`config.mk`:
```
export PLATFORM = asap7
export DESIGN_NAME = decode_ctrl
export DESIGN_NICKNAME = d
export VERILOG_FILES = /design/src/rtl/nrisc_pkg.sv /design/src/rtl/decode_fields.sv /design/src/rtl/decode_ctrl.sv
export SDC_FILE = /design/constraint.sdc
export NUM_CORES = 1
export LEC_CHECK = 0
export BUFFER_PORTS_ARGS = -buffer_cell BUFx2_ASAP7_75t_R
export CAP_MARGIN = 20
export CORE_ASPECT_RATIO = 1.4
export CORE_MARGIN = 3
export CORE_UTILIZATION = 55
export CORNER = BC
export DETAILED_ROUTE_END_ITERATION = 10
export HOLD_SLACK_MARGIN = 10.0
export PLACE_DENSITY = 0.84
export SKIP_LAST_GASP = 1
export SYNTH_ARGS = -nofsm -noshare
export SYNTH_HDL_FRONTEND = slang
export SYNTH_SLANG_ARGS = --single-unit
```
`constraint.sdc`:
```
# times in ps, capacitances in fF
create_clock -name clock -period 225 [get_ports clock]
set_input_delay 45 -clock clock [delete_from_list [all_inputs] [get_ports clock]]
set_output_delay 45 -clock clock [all_outputs]
set_load 1 [all_outputs]
```
`src/rtl/nrisc_pkg.sv`:
```
// Shared definitions for the nRISC decode/control slice: field widths,
// opcode and ALU-operation encodings, instruction classes, the decoded
// instruction payload and the control FSM state type.
package nrisc_pkg;

   localparam int unsigned INSTR_W  = 8;
   localparam int unsigned OPC_W    = 3;
   localparam int unsigned REG_W    = 3;
   localparam int unsigned ALU_W    = 2;
   localparam int unsigned RETIRE_W = 16;

   typedef enum logic [OPC_W-1:0] {
      OP_ADD  = 3'b000,
      OP_SUB  = 3'b001,
      OP_AND  = 3'b010,
      OP_OR   = 3'b011,
      OP_LD   = 3'b100,
      OP_ST   = 3'b101,
      OP_NOP  = 3'b110,
      OP_HALT = 3'b111
   } opcode_e;

   localparam logic [ALU_W-1:0] ALU_ADD = 2'b00;
   localparam logic [ALU_W-1:0] ALU_SUB = 2'b01;
   localparam logic [ALU_W-1:0] ALU_AND = 2'b10;
   localparam logic [ALU_W-1:0] ALU_OR  = 2'b11;

   typedef enum logic [1:0] {
      CLS_ALU,
      CLS_MEM,
      CLS_NOP,
      CLS_HALT
   } iclass_e;

   typedef enum logic [2:0] {
      ST_IDLE,
      ST_DECODE,
      ST_EXEC,
      ST_MEM,
      ST_WB,
      ST_HALTED
   } state_e;

   typedef struct packed {
      opcode_e          opcode;
      logic [REG_W-1:0] ra;
      logic [REG_W-1:0] rb;
      iclass_e          iclass;
   } decoded_t;

   // ALU operation selected by an arithmetic/logic opcode
   function automatic logic [ALU_W-1:0] alu_of(input opcode_e op);
      logic [ALU_W-1:0] r;
      r = ALU_ADD;
      unique case (op)
         OP_SUB:  r = ALU_SUB;
         OP_AND:  r = ALU_AND;
         OP_OR:   r = ALU_OR;
         default: r = ALU_ADD;
      endcase
      return r;
   endfunction

endpackage

```
`src/rtl/decode_fields.sv`:
```
// Combinational field extraction for one instruction byte.
// Ports:
//   instr    - instruction byte: opcode[7:5], ra[4:2], rb[1:0]
//   fields_c - opcode, ra, rb (zero-extended, R0-R3 only) and class
module decode_fields
   import nrisc_pkg::*;
(
   input  logic [INSTR_W-1:0] instr,
   output decoded_t           fields_c
);

   opcode_e opc;

   always_comb begin
      opc             = opcode_e'(instr[7:5]);
      fields_c        = '0;
      fields_c.opcode = opc;
      fields_c.ra     = instr[4:2];
      fields_c.rb     = {1'b0, instr[1:0]};
      fields_c.iclass = CLS_ALU;
      unique case (opc)
         OP_LD, OP_ST: fields_c.iclass = CLS_MEM;
         OP_NOP:       fields_c.iclass = CLS_NOP;
         OP_HALT:      fields_c.iclass = CLS_HALT;
         default:      fields_c.iclass = CLS_ALU;
      endcase
   end

endmodule

```
`src/rtl/decode_ctrl.sv`:
```
// Multi-cycle decode/control FSM for the nRISC core. Accepts one
// instruction byte when idle, sequences register reads, ALU op, memory
// request (with timeout abort) and write-back.
// Ports:
//   clock, reset          - clock, asynchronous active-high reset
//   instr_valid/instr     - instruction offer; instr_ready when idle
//   read1, read2          - register read addresses (DECODE, EXEC)
//   reg_write/write_dest/wb_sel - write-back strobe, address, source
//   alu_op                - ALU operation (EXEC only)
//   mem_read/mem_write    - load/store request, mem_done completes it
//   busy, halted, mem_err - status; mem_err sticky until reset
//   retired               - completed-instruction count, present only
//                           when RETIRE_COUNT_EN is defined
// All outputs are registered: they are computed from the state being
// entered so each appears in the same cycle as its owning state.
module decode_ctrl
   import nrisc_pkg::*;
#(
   parameter int unsigned MEM_TIMEOUT = 15
) (
   input  logic                clock,
   input  logic                reset,
   input  logic                instr_valid,
   input  logic [INSTR_W-1:0]  instr,
   output logic                instr_ready,
   output logic [REG_W-1:0]    read1,
   output logic [REG_W-1:0]    read2,
   output logic                reg_write,
   output logic [REG_W-1:0]    write_dest,
   output logic                wb_sel,
   output logic [ALU_W-1:0]    alu_op,
   output logic                mem_read,
   output logic                mem_write,
   input  logic                mem_done,
   output logic                busy,
   output logic                halted,
`ifdef RETIRE_COUNT_EN
   output logic [RETIRE_W-1:0] retired,
`endif
   output logic                mem_err
);

   localparam int unsigned CNT_W = (MEM_TIMEOUT > 1) ? $clog2(MEM_TIMEOUT) : 1;
   localparam logic [CNT_W-1:0] CNT_LAST = CNT_W'(MEM_TIMEOUT - 1);

   state_e             state_q, state_d;
   logic [INSTR_W-1:0] instr_q, instr_d;
   logic [CNT_W-1:0]   cnt_q, cnt_d;
   logic               mem_err_d;
   decoded_t           dec_c;

   logic               instr_ready_d, reg_write_d, wb_sel_d;
   logic               mem_read_d, mem_write_d, busy_d, halted_d;
   logic [REG_W-1:0]   read1_d, read2_d, write_dest_d;
   logic [ALU_W-1:0]   alu_op_d;

   // Fields of the instruction held (or being captured) this cycle
   decode_fields u_fields (
      .instr    (instr_d),
      .fields_c (dec_c)
   );

   // Next state plus outputs for the state being entered
   always_comb begin
      state_d       = state_q;
      instr_d       = instr_q;
      cnt_d         = cnt_q;
      mem_err_d     = mem_err;
      instr_ready_d = 1'b0;
      reg_write_d   = 1'b0;
      wb_sel_d      = 1'b0;
      mem_read_d    = 1'b0;
      mem_write_d   = 1'b0;
      halted_d      = 1'b0;
      read1_d       = '0;
      read2_d       = '0;
      write_dest_d  = '0;
      alu_op_d      = '0;

      unique case (state_q)
         ST_IDLE: begin
            if (instr_valid) begin
               instr_d = instr;
               state_d = ST_DECODE;
            end
         end
         ST_DECODE: begin
            unique case (dec_c.iclass)
               CLS_ALU:  state_d = ST_EXEC;
               CLS_MEM: begin
                  state_d = ST_MEM;
                  cnt_d   = '0;
               end
               CLS_NOP:  state_d = ST_IDLE;
               default:  state_d = ST_HALTED;
            endcase
         end
         ST_EXEC: state_d = ST_WB;
         ST_MEM: begin
            // completion takes priority over a timeout in the same cycle
            if (mem_done) begin
               state_d = (dec_c.opcode == OP_LD) ? ST_WB : ST_IDLE;
            end else if (cnt_q == CNT_LAST) begin
               mem_err_d = 1'b1;
               state_d   = ST_IDLE;
            end else begin
               cnt_d = cnt_q + CNT_W'(1);
            end
         end
         ST_WB:     state_d = ST_IDLE;
         ST_HALTED: state_d = ST_HALTED;
         default:   state_d = ST_IDLE;
      endcase

      unique case (state_d)
         ST_IDLE: instr_ready_d = 1'b1;
         ST_DECODE: begin
            read1_d = dec_c.ra;
            read2_d = dec_c.rb;
         end
         ST_EXEC: begin
            read1_d  = dec_c.ra;
            read2_d  = dec_c.rb;
            alu_op_d = alu_of(dec_c.opcode);
         end
         ST_MEM: begin
            mem_read_d  = (dec_c.opcode == OP_LD);
            mem_write_d = (dec_c.opcode == OP_ST);
         end
         ST_WB: begin
            reg_write_d  = 1'b1;
            write_dest_d = dec_c.ra;
            wb_sel_d     = (dec_c.opcode == OP_LD);
         end
         ST_HALTED: halted_d = 1'b1;
         default:   instr_ready_d = 1'b0;
      endcase

      busy_d = (state_d != ST_IDLE);
   end

   // State, latched instruction, timeout counter and registered outputs
   always_ff @(posedge clock or posedge reset) begin
      if (reset) begin
         state_q     <= ST_IDLE;
         instr_q     <= '0;
         cnt_q       <= '0;
         mem_err     <= 1'b0;
         instr_ready <= 1'b1;
         read1       <= '0;
         read2       <= '0;
         reg_write   <= 1'b0;
         write_dest  <= '0;
         wb_sel      <= 1'b0;
         alu_op      <= '0;
         mem_read    <= 1'b0;
         mem_write   <= 1'b0;
         busy        <= 1'b0;
         halted      <= 1'b0;
      end else begin
         state_q     <= state_d;
         instr_q     <= instr_d;
         cnt_q       <= cnt_d;
         mem_err     <= mem_err_d;
         instr_ready <= instr_ready_d;
         read1       <= read1_d;
         read2       <= read2_d;
         reg_write   <= reg_write_d;
         write_dest  <= write_dest_d;
         wb_sel      <= wb_sel_d;
         alu_op      <= alu_op_d;
         mem_read    <= mem_read_d;
         mem_write   <= mem_write_d;
         busy        <= busy_d;
         halted      <= halted_d;
      end
   end

`ifdef RETIRE_COUNT_EN
   logic retire_c;

   // Completion events; a timeout abort is not a completion
   always_comb begin
      retire_c = 1'b0;
      unique case (state_q)
         ST_DECODE: retire_c = (dec_c.iclass == CLS_NOP) || (dec_c.iclass == CLS_HALT);
         ST_MEM:    retire_c = mem_done && (dec_c.opcode == OP_ST);
         ST_WB:     retire_c = 1'b1;
         default:   retire_c = 1'b0;
      endcase
   end

   always_ff @(posedge clock or posedge reset) begin
      if (reset) begin
         retired <= '0;
      end else if (retire_c) begin
         retired <= retired + RETIRE_W'(1);
      end
   end
`endif

endmodule

```
## Yosys cells after proc, flatten, opt, wreduce, memory -nomap -nowiden

Cells that the tools add are included.

- Input bits: 12
- Logic and storage cells: 72
- Output and inout bits: 19
- Flip-flop bits (word level): 34

- Muxes and demuxes: 24
- $add $sub $neg: 1
- Reductions and logical operators: 9
- Bitwise operators: 1
- Equal/unequal tests: 22

Operators by type and width:

| kind | number |
|---|---|
| $eq 3x3->1 const B | 7 |
| $eq 3x2->1 const B | 6 |
| $mux 3 | 6 |
| $mux 8 | 2 |
| $pmux 3 s5 | 1 |
| $mux 4 | 3 |
| $pmux 2 s3 | 2 |
| $eq 3x1->1 const B | 3 |
| $pmux 3 s3 | 1 |
| $pmux 4 s2 | 1 |
| $logic_not 3->1 | 2 |
| $mux 1 | 6 |
| $ne 2x2->1 const B | 3 |
| $add 4x1->4 const B | 1 |
| $eq 4x4->1 const B | 1 |
| $mux 2 | 2 |
| $reduce_and 4->1 | 1 |
| $reduce_or 2->1 | 2 |
| $reduce_and 3->1 | 1 |
| $reduce_bool 3->1 | 1 |
| $eq 2x1->1 const B | 1 |
| $eq 2x2->1 const B | 1 |
| $logic_not 2->1 | 1 |
| $reduce_bool 2->1 | 1 |
| $not 1->1 | 1 |

## Longest topological paths before layout

Gate-level depths: netlist (run 1).

- Word-level depth: 11
- Depth in mapped cells: 9

## By module

Synthesis (run 1) repeated with hierarchy kept, for this count alone.

- Cell total of the unflattened synthesis: 162
- Area total of the unflattened synthesis: 23.765 µm²

By module, submodules not included:

| module | sequential area each (µm²) | area each (µm²) | instances | cells an instance |
|---|---|---|---|---|
| decode_ctrl | 12.889 | 22.818 | 1 | 149 |
| decode_fields | 0.000 | 0.948 | 1 | 13 |

## Least setup slack after synthesis (run 1)

OpenSTA, ideal clock, no wires.

- Path kind: register to register
- From: register cnt_q[0]
- To: register instr_ready
- Cell stages (with the launch flop): 9
- Period minus slack after synthesis: 203.7 ps
- Setup time: 14.6 ps
- Arrival time: 189.1 ps
- Setup slack: 21.3 ps
- Path buffers: 1
- Cell sequence: DFFASRHQNx1 > BUFx6f > INVx4 > OR4x2 > AO21x1 > AOI21x1 > INVx5 > OR3x2 > INVx4

- Longest elaborated chain between the ends: 6

Ends and longest elaborated chain:

| what | line | source |
|---|---|---|
| from (decl) | decode_ctrl.sv:48 | `logic [CNT_W-1:0] cnt_q, cnt_d;` |
| from (signal assigned) | decode_ctrl.sv:163 | `cnt_q <= cnt_d;` |
| $eq 4x4->1 | decode_ctrl.sv:103 | `end else if (cnt_q == CNT_LAST) begin` |
| $mux 3 | decode_ctrl.sv:103 |  |
| $mux 3 | decode_ctrl.sv:101 | `if (mem_done) begin` |
| $pmux 3 s5 | decode_ctrl.sv:80 | `unique case (state_q)` |
| via state_d[0] | decode_ctrl.sv:46 | `state_e state_q, state_d;` |
| $logic_not 3->1 | decode_ctrl.sv:115 | `unique case (state_d)` |
| $mux 1 | decode_ctrl.sv:115 |  |
| via instr_ready_d | decode_ctrl.sv:52 | `logic instr_ready_d, reg_write_d, wb_sel_d;` |
| to (signal assigned) | decode_ctrl.sv:165 | `instr_ready <= instr_ready_d;` |
| to (decl) | decode_ctrl.sv:25 | `output logic instr_ready,` |

The timed path passes the listed nets, and every way through them passes these cells.
A chain may end at the register's enable or synchronous reset.

## Worst setup path in the final report (run 1)

- From: register state_q[1]
- To: register mem_write

- Longest elaborated chain between the ends: 10
- Elaborated cells between the ends (all ways): 23
- Those cells by class: eq/ne (11); mux (9); reduce/logical (3)

Ends and longest elaborated chain:

| what | line | source |
|---|---|---|
| from (decl) | decode_ctrl.sv:46 |  |
| from (signal assigned) | decode_ctrl.sv:161 | `state_q <= state_d;` |
| $logic_not 3->1 | decode_ctrl.sv:80 |  |
| $mux 8 | decode_ctrl.sv:80 |  |
| $eq 3x3->1 | decode_fields.sv:21 | `unique case (opc)` |
| $reduce_or 2->1 | decode_fields.sv:21 |  |
| $pmux 2 s3 | decode_fields.sv:21 |  |
| $eq 2x2->1, or another cell as far along | decode_ctrl.sv:88 | `unique case (dec_c.iclass)` |
| $pmux 3 s3 | decode_ctrl.sv:88 |  |
| $pmux 3 s5 (*) | decode_ctrl.sv:80 |  |
| via state_d[0] | decode_ctrl.sv:46 |  |
| $eq 3x2->1 (*) | decode_ctrl.sv:115 |  |
| $mux 1 (*) | decode_ctrl.sv:115 |  |
| via mem_write_d | decode_ctrl.sv:53 | `logic mem_read_d, mem_write_d, busy_d, halted_d;` |
| to (signal assigned) | decode_ctrl.sv:173 | `mem_write <= mem_write_d;` |
| to (decl) | decode_ctrl.sv:33 | `output logic mem_write,` |

The timed path passes the listed nets; every way through them passes the cells marked *.

==> results.md, run 1 <==
* Number of core rows at 27
* Clock root buffer master: BUFx2_ASAP7_75t_R
* Fraction of registers with async set or reset after synthesis at 100%
* Synth cell types at 25
* Most congested layer reported by global routing: M3
* Area share of the largest cell type after synthesis at between 50% and 60%
* Critical Path Sink: mem_write
* Final estimated routing congestion in global placement at 0.491
* Worst setup skew after layout at 3.53 ps
* Upper clock frequency limit at 4.64 GHz
* Number of buffers inserted during clock tree synthesis at 5
* Final net count at 230
* Data arrival time of the critical path at around 240 ps
* Total inserted antenna cells at 0
* Worst-path fanout max at 8
* RSZ-0062 raised after global routing: false
* Start-to-end type of the worst setup path: register to register
* Crit path cell chain: INVx1 > AND3x1 > AO21x1 > AOI21x1 > INVx5 > AND2x2 > AND4x1
* Number of storage elements in the synthesis netlist at 33
* GRT Resource Usage Total at 3.47%
* Layout cell share with drive strength beyond 1 at 29.2%
* Die extent in y at about 14 um
* M2 Use GR at 6.22%
* Vias in the first global route at 1437
* Antenna Violating Nets Remaining at 0
* Kind of path behind the tightest hold check: input port to register
* DRT Wirelength at 424 um
* Overall overflow remaining after global route at 0
* Relative contribution of combinational cells to total power at 46.7%
* Net switching power figure at 360 uW
* Internal power summed over all cells at ~560 uW
* Total area of sequential cells at roughly 13 sq um
* Number of fill cells at approximately 200
* Number of H-tree levels at 2
* Crit path from: state_q[1]
* Worst-case reg-to-reg path depth at 7
* Xor and xnor area share after synthesis at 0%
* Average instance area after synthesis at about 0.15 sq um
* Count of unresolved DRC violations after routing at 0
* Number of vias per cell after detailed routing at 5.40
* Pin count of the biggest net entering global routing at 34
* Total non-filler cell area in the finished layout at 27.9 sq um
* Type of element launching the critical path: register
* M3 Track Usage GR at under 10%
* Cell leakage power at 0.0121 uW
* PwrDens at 33100 nW/um^2
* Switching power share of the total at between 30% and 40%
* P&R area growth vs syn at 24.5%
* Post-DP HPWL at 363 um
* Port Buffers at 29
* Largest cells by area after synthesis: DFFASRHQNx1_ASAP7_75t_R 56%, AO21x1_ASAP7_75t_R 5.5%, INVx1_ASAP7_75t_R 5.5%
* CTS tree: built
* Routed len/inst at 1.55 um
* RR Endpoint: mem_write
* Cell count after placement at 265
* Non-filler instance count after layout at 273
* Count of vias placed by the detailed router at 1474
* Final Hold Fails at 0
* Number of violations reported at the end of detailed-routing iteration 0 at 77
* Clock period minus worst slack at 216 ps
* Total core area at 39.0 sq um
* Synth Warn # at 1
* Arithmetic-cell share of the synthesized area counting full adders, half adders and majority gates at 0%
* Dominant synthesized flop cell: DFFASRHQNx1_ASAP7_75t_R
* Placement Cell Area at 27.3 sq um
* Area fraction in and, or, nand and nor cells after synthesis at 21.1%
* Result of the run: completed
* Count of instances resized after the clock tree is built at 0
* Compound-Gate Fraction of Synth Area at 12.5%
* Hold Buf Count CTS at 0
* Final TNS setup at 0 ps
* TritonCTS Sinks at 33
* Cell count after synthesis at 152
* Clock-pin transition on the worst setup and hold timing paths at 23 ps
* Number of iterations in the first detailed-routing pass at 4
* Width of the chip at 11.4 um
* Clock Path Buffers at 2
* Worst IR drop on VDD at roughly 0.013 V
* Leading area contributor after synthesis: DFFASRHQNx1_ASAP7_75t_R
* Worst R2R Start: state_q[1]
* Max transition margin at 77.0%
* Setup-violating endpoint count in the final report at 0
* Later-pin clock latency in the skew report at roughly 37 ps
* Data required time of the critical path at 249 ps
* Die footprint at between 150 and 200 sq um
* Critical-path top delay cell: DFFASRHQNx1_ASAP7_75t_R
* Crit path capture type: register
* Flop2flop setup slack at 9 ps
* Sequential area share after synthesis at 55.8%
* Number of ports placed on the die boundary at 31
* Post-CTS setup buffer count at 0
* Max-cap violations at 0
* Dominant combinational cell family by area after synthesis: simple AND/OR/NAND/NOR gates
* Netlist area before placement at 22.4 sq um
* Power share of the clock group at 14.0%
* Multi-input logic area at 7.54 sq um
* Number of max-slew violations in the final report at 0
* Stage delay of the slowest cell on the critical path at between 50 and 60 ps
* Flop pwr share at 39.3%
* Global-route wire length before repair at roughly 700 um
* Worst-margin pin slew at 73.5 ps
* M4 usage at 1.65%
* Portion of the clock cycle consumed by the worst path in the final layout at 95.8%
* Starting Density at 57.6%
[cell usage in the layout, fill, tap and decap left out, types with 2 or more instances in the layout]
cell | netlist | routed
BUFx2_ASAP7_75t_R | 5 | 35
DFFASRHQNx1_ASAP7_75t_R | 33 | 33
TIEHIx1_ASAP7_75t_R | 1 | 33
INVx1_ASAP7_75t_R | 28 | 28
AO21x1_ASAP7_75t_R | 14 | 14
AND2x2_ASAP7_75t_R | 12 | 12
AND3x1_ASAP7_75t_R | 12 | 12
NOR2x1_ASAP7_75t_R | 11 | 11
BUFx3_ASAP7_75t_R | 0 | 6
AND4x1_ASAP7_75t_R | 4 | 4
NAND2x1_ASAP7_75t_R | 4 | 4
OA211x2_ASAP7_75t_R | 3 | 3
AOI21x1_ASAP7_75t_R | 3 | 3
OR3x1_ASAP7_75t_R | 3 | 3
AO22x1_ASAP7_75t_R | 3 | 3
INVx4_ASAP7_75t_R | 2 | 2
NAND3x1_ASAP7_75t_R | 2 | 2
OAI21x1_ASAP7_75t_R | 2 | 2
[worst max-delay path, delay by kind of cell (launching register included)]
| kind | cells | cell delay, ps |
|---|---|---|
| compound gates | 2 | 38 |
| buf+inv | 2 | 42 |
| flops | 1 | 55 |
| simple gates | 3 | 65 |
[per-stage QoR]
step           setup WS [ps]  hold slack [ps]  util [%]  power, uW
2_1_floorplan           21.3             46.9         -        724
3_3_place_gp            18.2             45.9      69.9        792
3_5_place_dp            13.4             46.3      69.9        804
4_1_cts                 12.3             20.3      71.7        930
5_1_grt                 5.33             19.1      71.7        962
6_report                9.36             21.3      71.7        924
[registers in the layout (all words and copies together), names as in the netlist]
name,flops
instr_q,8
cnt_q,4
read1,3
state_q,3
write_dest,3
alu_op,2
read2,2
busy,1
halted,1
instr_ready,1
mem_err,1
mem_read,1
mem_write,1
reg_write,1
wb_sel,1
[worst min path at each step]
stage / endpoint / from / cells after the start
final: instr_q[0] / instr[0] / 2
after global routing: instr_q[1] / instr[1] / 2
after CTS: instr_q[0] / instr[0] / 2
after detailed placement: mem_err / mem_err / 2
after global placement: mem_err / mem_err / 2
after floorplan: mem_err / mem_err / 2
[power groups by stage]
stage | Combinational (uW) | Sequential [uW] | Clock, uW
2_1_floorplan | 360 | 365 | 0
3_3_place_gp | 425 | 367 | 0
3_5_place_dp | 434 | 370 | 0
4_1_cts | 436 | 363 | 131
5_1_grt | 457 | 367 | 138
6_report | 432 | 363 | 130
[cell families after synthesis]
group / after synthesis
buffers and inverters: 39
DFF: 33
AOI/OAI and AO/OA: 27
and+or+nand+nor: 51
other: 2
[metal layers]
layer / routed length [um] / part of all wire (%)
M7: 0 / 0
M6: 0 / 0
M5: 36 / 8.5
M4: 44 / 10
M3: 218 / 51
M2: 125 / 29
[layout make-up]
| cell class | count | share of cell area (%) |
|---|---|---|
| timing repair buffer | 35 | 9.45 |
| clock inverter | 1 | 0.261 |
| multi-input combinational | 78 | 27.0 |
| clock buffer | 7 | 2.19 |
| tie | 34 | 5.32 |
| inverter | 31 | 5.38 |
| tap | 54 | 5.64 |
| sequential | 33 | 44.8 |
[synthesized netlist by cell type (all sizes together) (3+ instances only)]
cell and n:
AND4 4, AO21 14, AND2 12, OR3 4
NOR2 11, DFFASRHQN 33, INV 31, BUF 8
AND3 12, AOI21 3, OA211 3, NAND2 4
AO22 3
(Power assumes the default switching activity.)
==> inputs of run 2 (changes only) <==
RECOVER_POWER = 25   (was default)
clock period = 220 ps   (was 225 ps; I/O delays follow)
==> run 2 against run 1 <==
- cell count decreased by 0.37%
- critical endpoint is now wb_sel
- largest cell class unchanged
- final area decreased by 0.31%
- highest routed layer unchanged
- non-clock buffer count unchanged
- via count increased by 3.7%
==> results.md, run 2 (synthesis results as in run 1) <==
* Final Hold Fails at 0 (unchanged)
* Clock root buffer master: BUFx2_ASAP7_75t_R
* Number of ports placed on the die boundary at 31 (unchanged)
* Global-route wire length before repair at 707 um (+3.4%)
* Hold Buf Count CTS at 0 (unchanged)
* Register with the highest flop count: instr_q
* Max transition margin at 65.1% (-12 points)
* Number of violations reported at the end of detailed-routing iteration 0 at 57 (-26%)
* Cell leakage power at 0.0120 uW (-0.49%)
* Die extent in y at 13.6 um (unchanged)
* Clock period minus worst slack at 208 ps (-7.33 ps)
* Dominant delay contributor by cell family on the critical path: simple AND/OR/NAND/NOR gates
* Worst path bufs/invs at 1 (-1)
* Worst slack at placement at 15.7 ps (+2.28 ps)
* Total core area at 39.0 sq um (unchanged)
* CTS tree: built
* Worst IR drop on VDD at 0.0120 V (-8.4%)
* DRT Wirelength at 451 um (+6.4%)
* Routed len/inst at 1.66 um (+6.8%)
* Number of fill cells at 203 (+2.0%)
* Stage delay of the slowest cell on the critical path at 53 ps (-2 ps)
* Portion of the clock cycle consumed by the worst path in the final layout at 94.7% (-1.2 points)
* Clock Path Buffers at 2 (unchanged)
* Crit path capture type: register
* Setup slack after layout at 11.7 ps (+2.33 ps)
* Layout cell share with drive strength beyond 1 at 28.9% (-0.32 points)
* Later-pin clock latency in the skew report at 36 ps (about the same)
* Number of core rows at 27 (unchanged)
* Width of the chip at 11.4 um (unchanged)
* Post-CTS setup buffer count at 0 (unchanged)
* P&R area growth vs syn at 24.1%
* RSZ-0062 raised after global routing: false
* Total inserted antenna cells at 0 (unchanged)
* Crit path cell chain: INVx1 > AND5x1 > AO22x1 > AO221x1 > AND2x2 > AND2x2
* Post-DP HPWL at 371 um (+2.2%)
* Type of element launching the critical path: register
* Total non-filler cell area in the finished layout at 27.8 sq um (-0.31%)
* Number of buffers inserted during clock tree synthesis at 5 (unchanged)
* Commonest cells after routing, fill and taps aside: 36 x BUFx2_ASAP7_75t_R, 33 x DFFASRHQNx1_ASAP7_75t_R, 33 x TIEHIx1_ASAP7_75t_R
* Count of unresolved DRC violations after routing at 0 (unchanged)
* Port Buffers at 29 (unchanged)
* Vias in the first global route at 1468 (+2.2%)
* Die footprint at 155 sq um (unchanged)
* Count of instances resized after the clock tree is built at 0 (unchanged)
* Critical-path top delay cell: DFFASRHQNx1_ASAP7_75t_R
* Upper clock frequency limit at 4.80 GHz (+3.5%)
* Placement Cell Area at 27.3 sq um (unchanged)
* Data required time of the critical path at 245 ps (-4 ps)
* Start-to-end type of the worst setup path: register to register
* Setup-violating endpoint count in the final report at 0 (unchanged)
* Clock-pin transition on the worst setup and hold timing paths at 21 ps (-2 ps)
* Worst-path fanout max at 7 (-1)
* Antenna Violating Nets Remaining at 0 (unchanged)
* Max-cap violations at 0 (unchanged)
* Worst-margin pin slew at 112 ps (+38.1 ps)
* Most common library cell in the layout ignoring fill and taps: BUFx2_ASAP7_75t_R
* Starting Density at 57.6% (unchanged)
* Flop2flop setup slack at 12 ps (+2 ps)
* PwrDens at 34000 nW/um^2 (+2.7%)
* Data arrival time of the critical path at 233 ps (-6 ps)
* Biggest registers after layout: instr_q x8, cnt_q x4
* TritonCTS Sinks at 33 (unchanged)
* Final net count at 230 (unchanged)
* Most common cell on crit path: AND2x2_ASAP7_75t_R
* Worst setup skew after layout at 2.58 ps (-0.956 ps)
* Kind of path behind the tightest hold check: input port to register
* Pin count of the biggest net entering global routing at 34 (unchanged)
* GRT Resource Usage Total at 3.65% (+0.17 points)
* Number of H-tree levels at 2 (unchanged)
* Final TNS setup at 0 ps (unchanged)
* Flip-flop count of the largest register, all copies and words added at 8 (unchanged)
* Number of vias per cell after detailed routing at 5.62 (+4.0%)
* Final estimated routing congestion in global placement at 0.492 (+0.33%)
* Overall overflow remaining after global route at 0 (unchanged)
* Count of vias placed by the detailed router at 1528 (+3.7%)
* Result of the run: completed
* Number of iterations in the first detailed-routing pass at 4 (unchanged)
* Number of max-slew violations in the final report at 0 (unchanged)
[run 2: changes by cell type in the layout (fill, tap and decap cells not counted), sizes merged]
cell,delta
INV,-1
[run 2: path summary, 6_finish.rpt]
check / start / endpoint / cells past startpoint
setup / recovery: state_q[1] / wb_sel / 6
hold / removal: instr[0] / instr_q[0] / 2
setup reg to reg: state_q[1] / wb_sel / 6
hold reg to reg: mem_err / mem_err / 2
max in group asynchronous: reset / instr_ready / 3
min in group asynchronous: reset / instr_q[5] / 3
[run 2: worst reg2reg max path, stage by stage, from the launching register on]
cell	delay (ps)
DFFASRHQNx1_ASAP7_75t_R	53
INVx1_ASAP7_75t_R	27
AND5x1_ASAP7_75t_R	34
AO22x1_ASAP7_75t_R	18
AO221x1_ASAP7_75t_R	30
AND2x2_ASAP7_75t_R	22
AND2x2_ASAP7_75t_R	14
[run 2: area by class of cell]
cell class                 count  area, sq um  share of cell area (%)
sequential                    33         12.5                    44.9
tap                           54         1.57                    5.65
clock buffer                   7        0.612                    2.20
tie                           34         1.49                    5.34
timing repair buffer          35         2.62                    9.42
inverter                      31         1.50                    5.39
multi-input combinational     78         7.54                    27.1
[run 2: where the power goes]
group / total [uW] / switching, uW / internal, uW
Combinational: 449 / 247 / 202
Clock: 126 / 69.1 / 56.7
Sequential: 372 / 54.1 / 318
[run 2: metrics by stage]
step	total power [uW]	std cells	hold WS (ps)	util, %
after CTS	950	272	19.7	71.5
after global placement	815	265	46.4	69.9
final	947	272	20.9	71.5
after floorplan	741	184	46.9	-
after detailed placement	827	265	47.2	69.9
after global routing	981	272	18.1	71.5
[run 2: layer usage]
layer,part of all wire [%],track usage (%),up-vias,wire (um)
M1,-,-,577,-
M2,30,6.04,831,134
M3,53,7.96,98,237
M4,10,1.73,22,45
M5,7.5,1.91,0,34
M6,0,0,0,0
M7,0,0,-,0
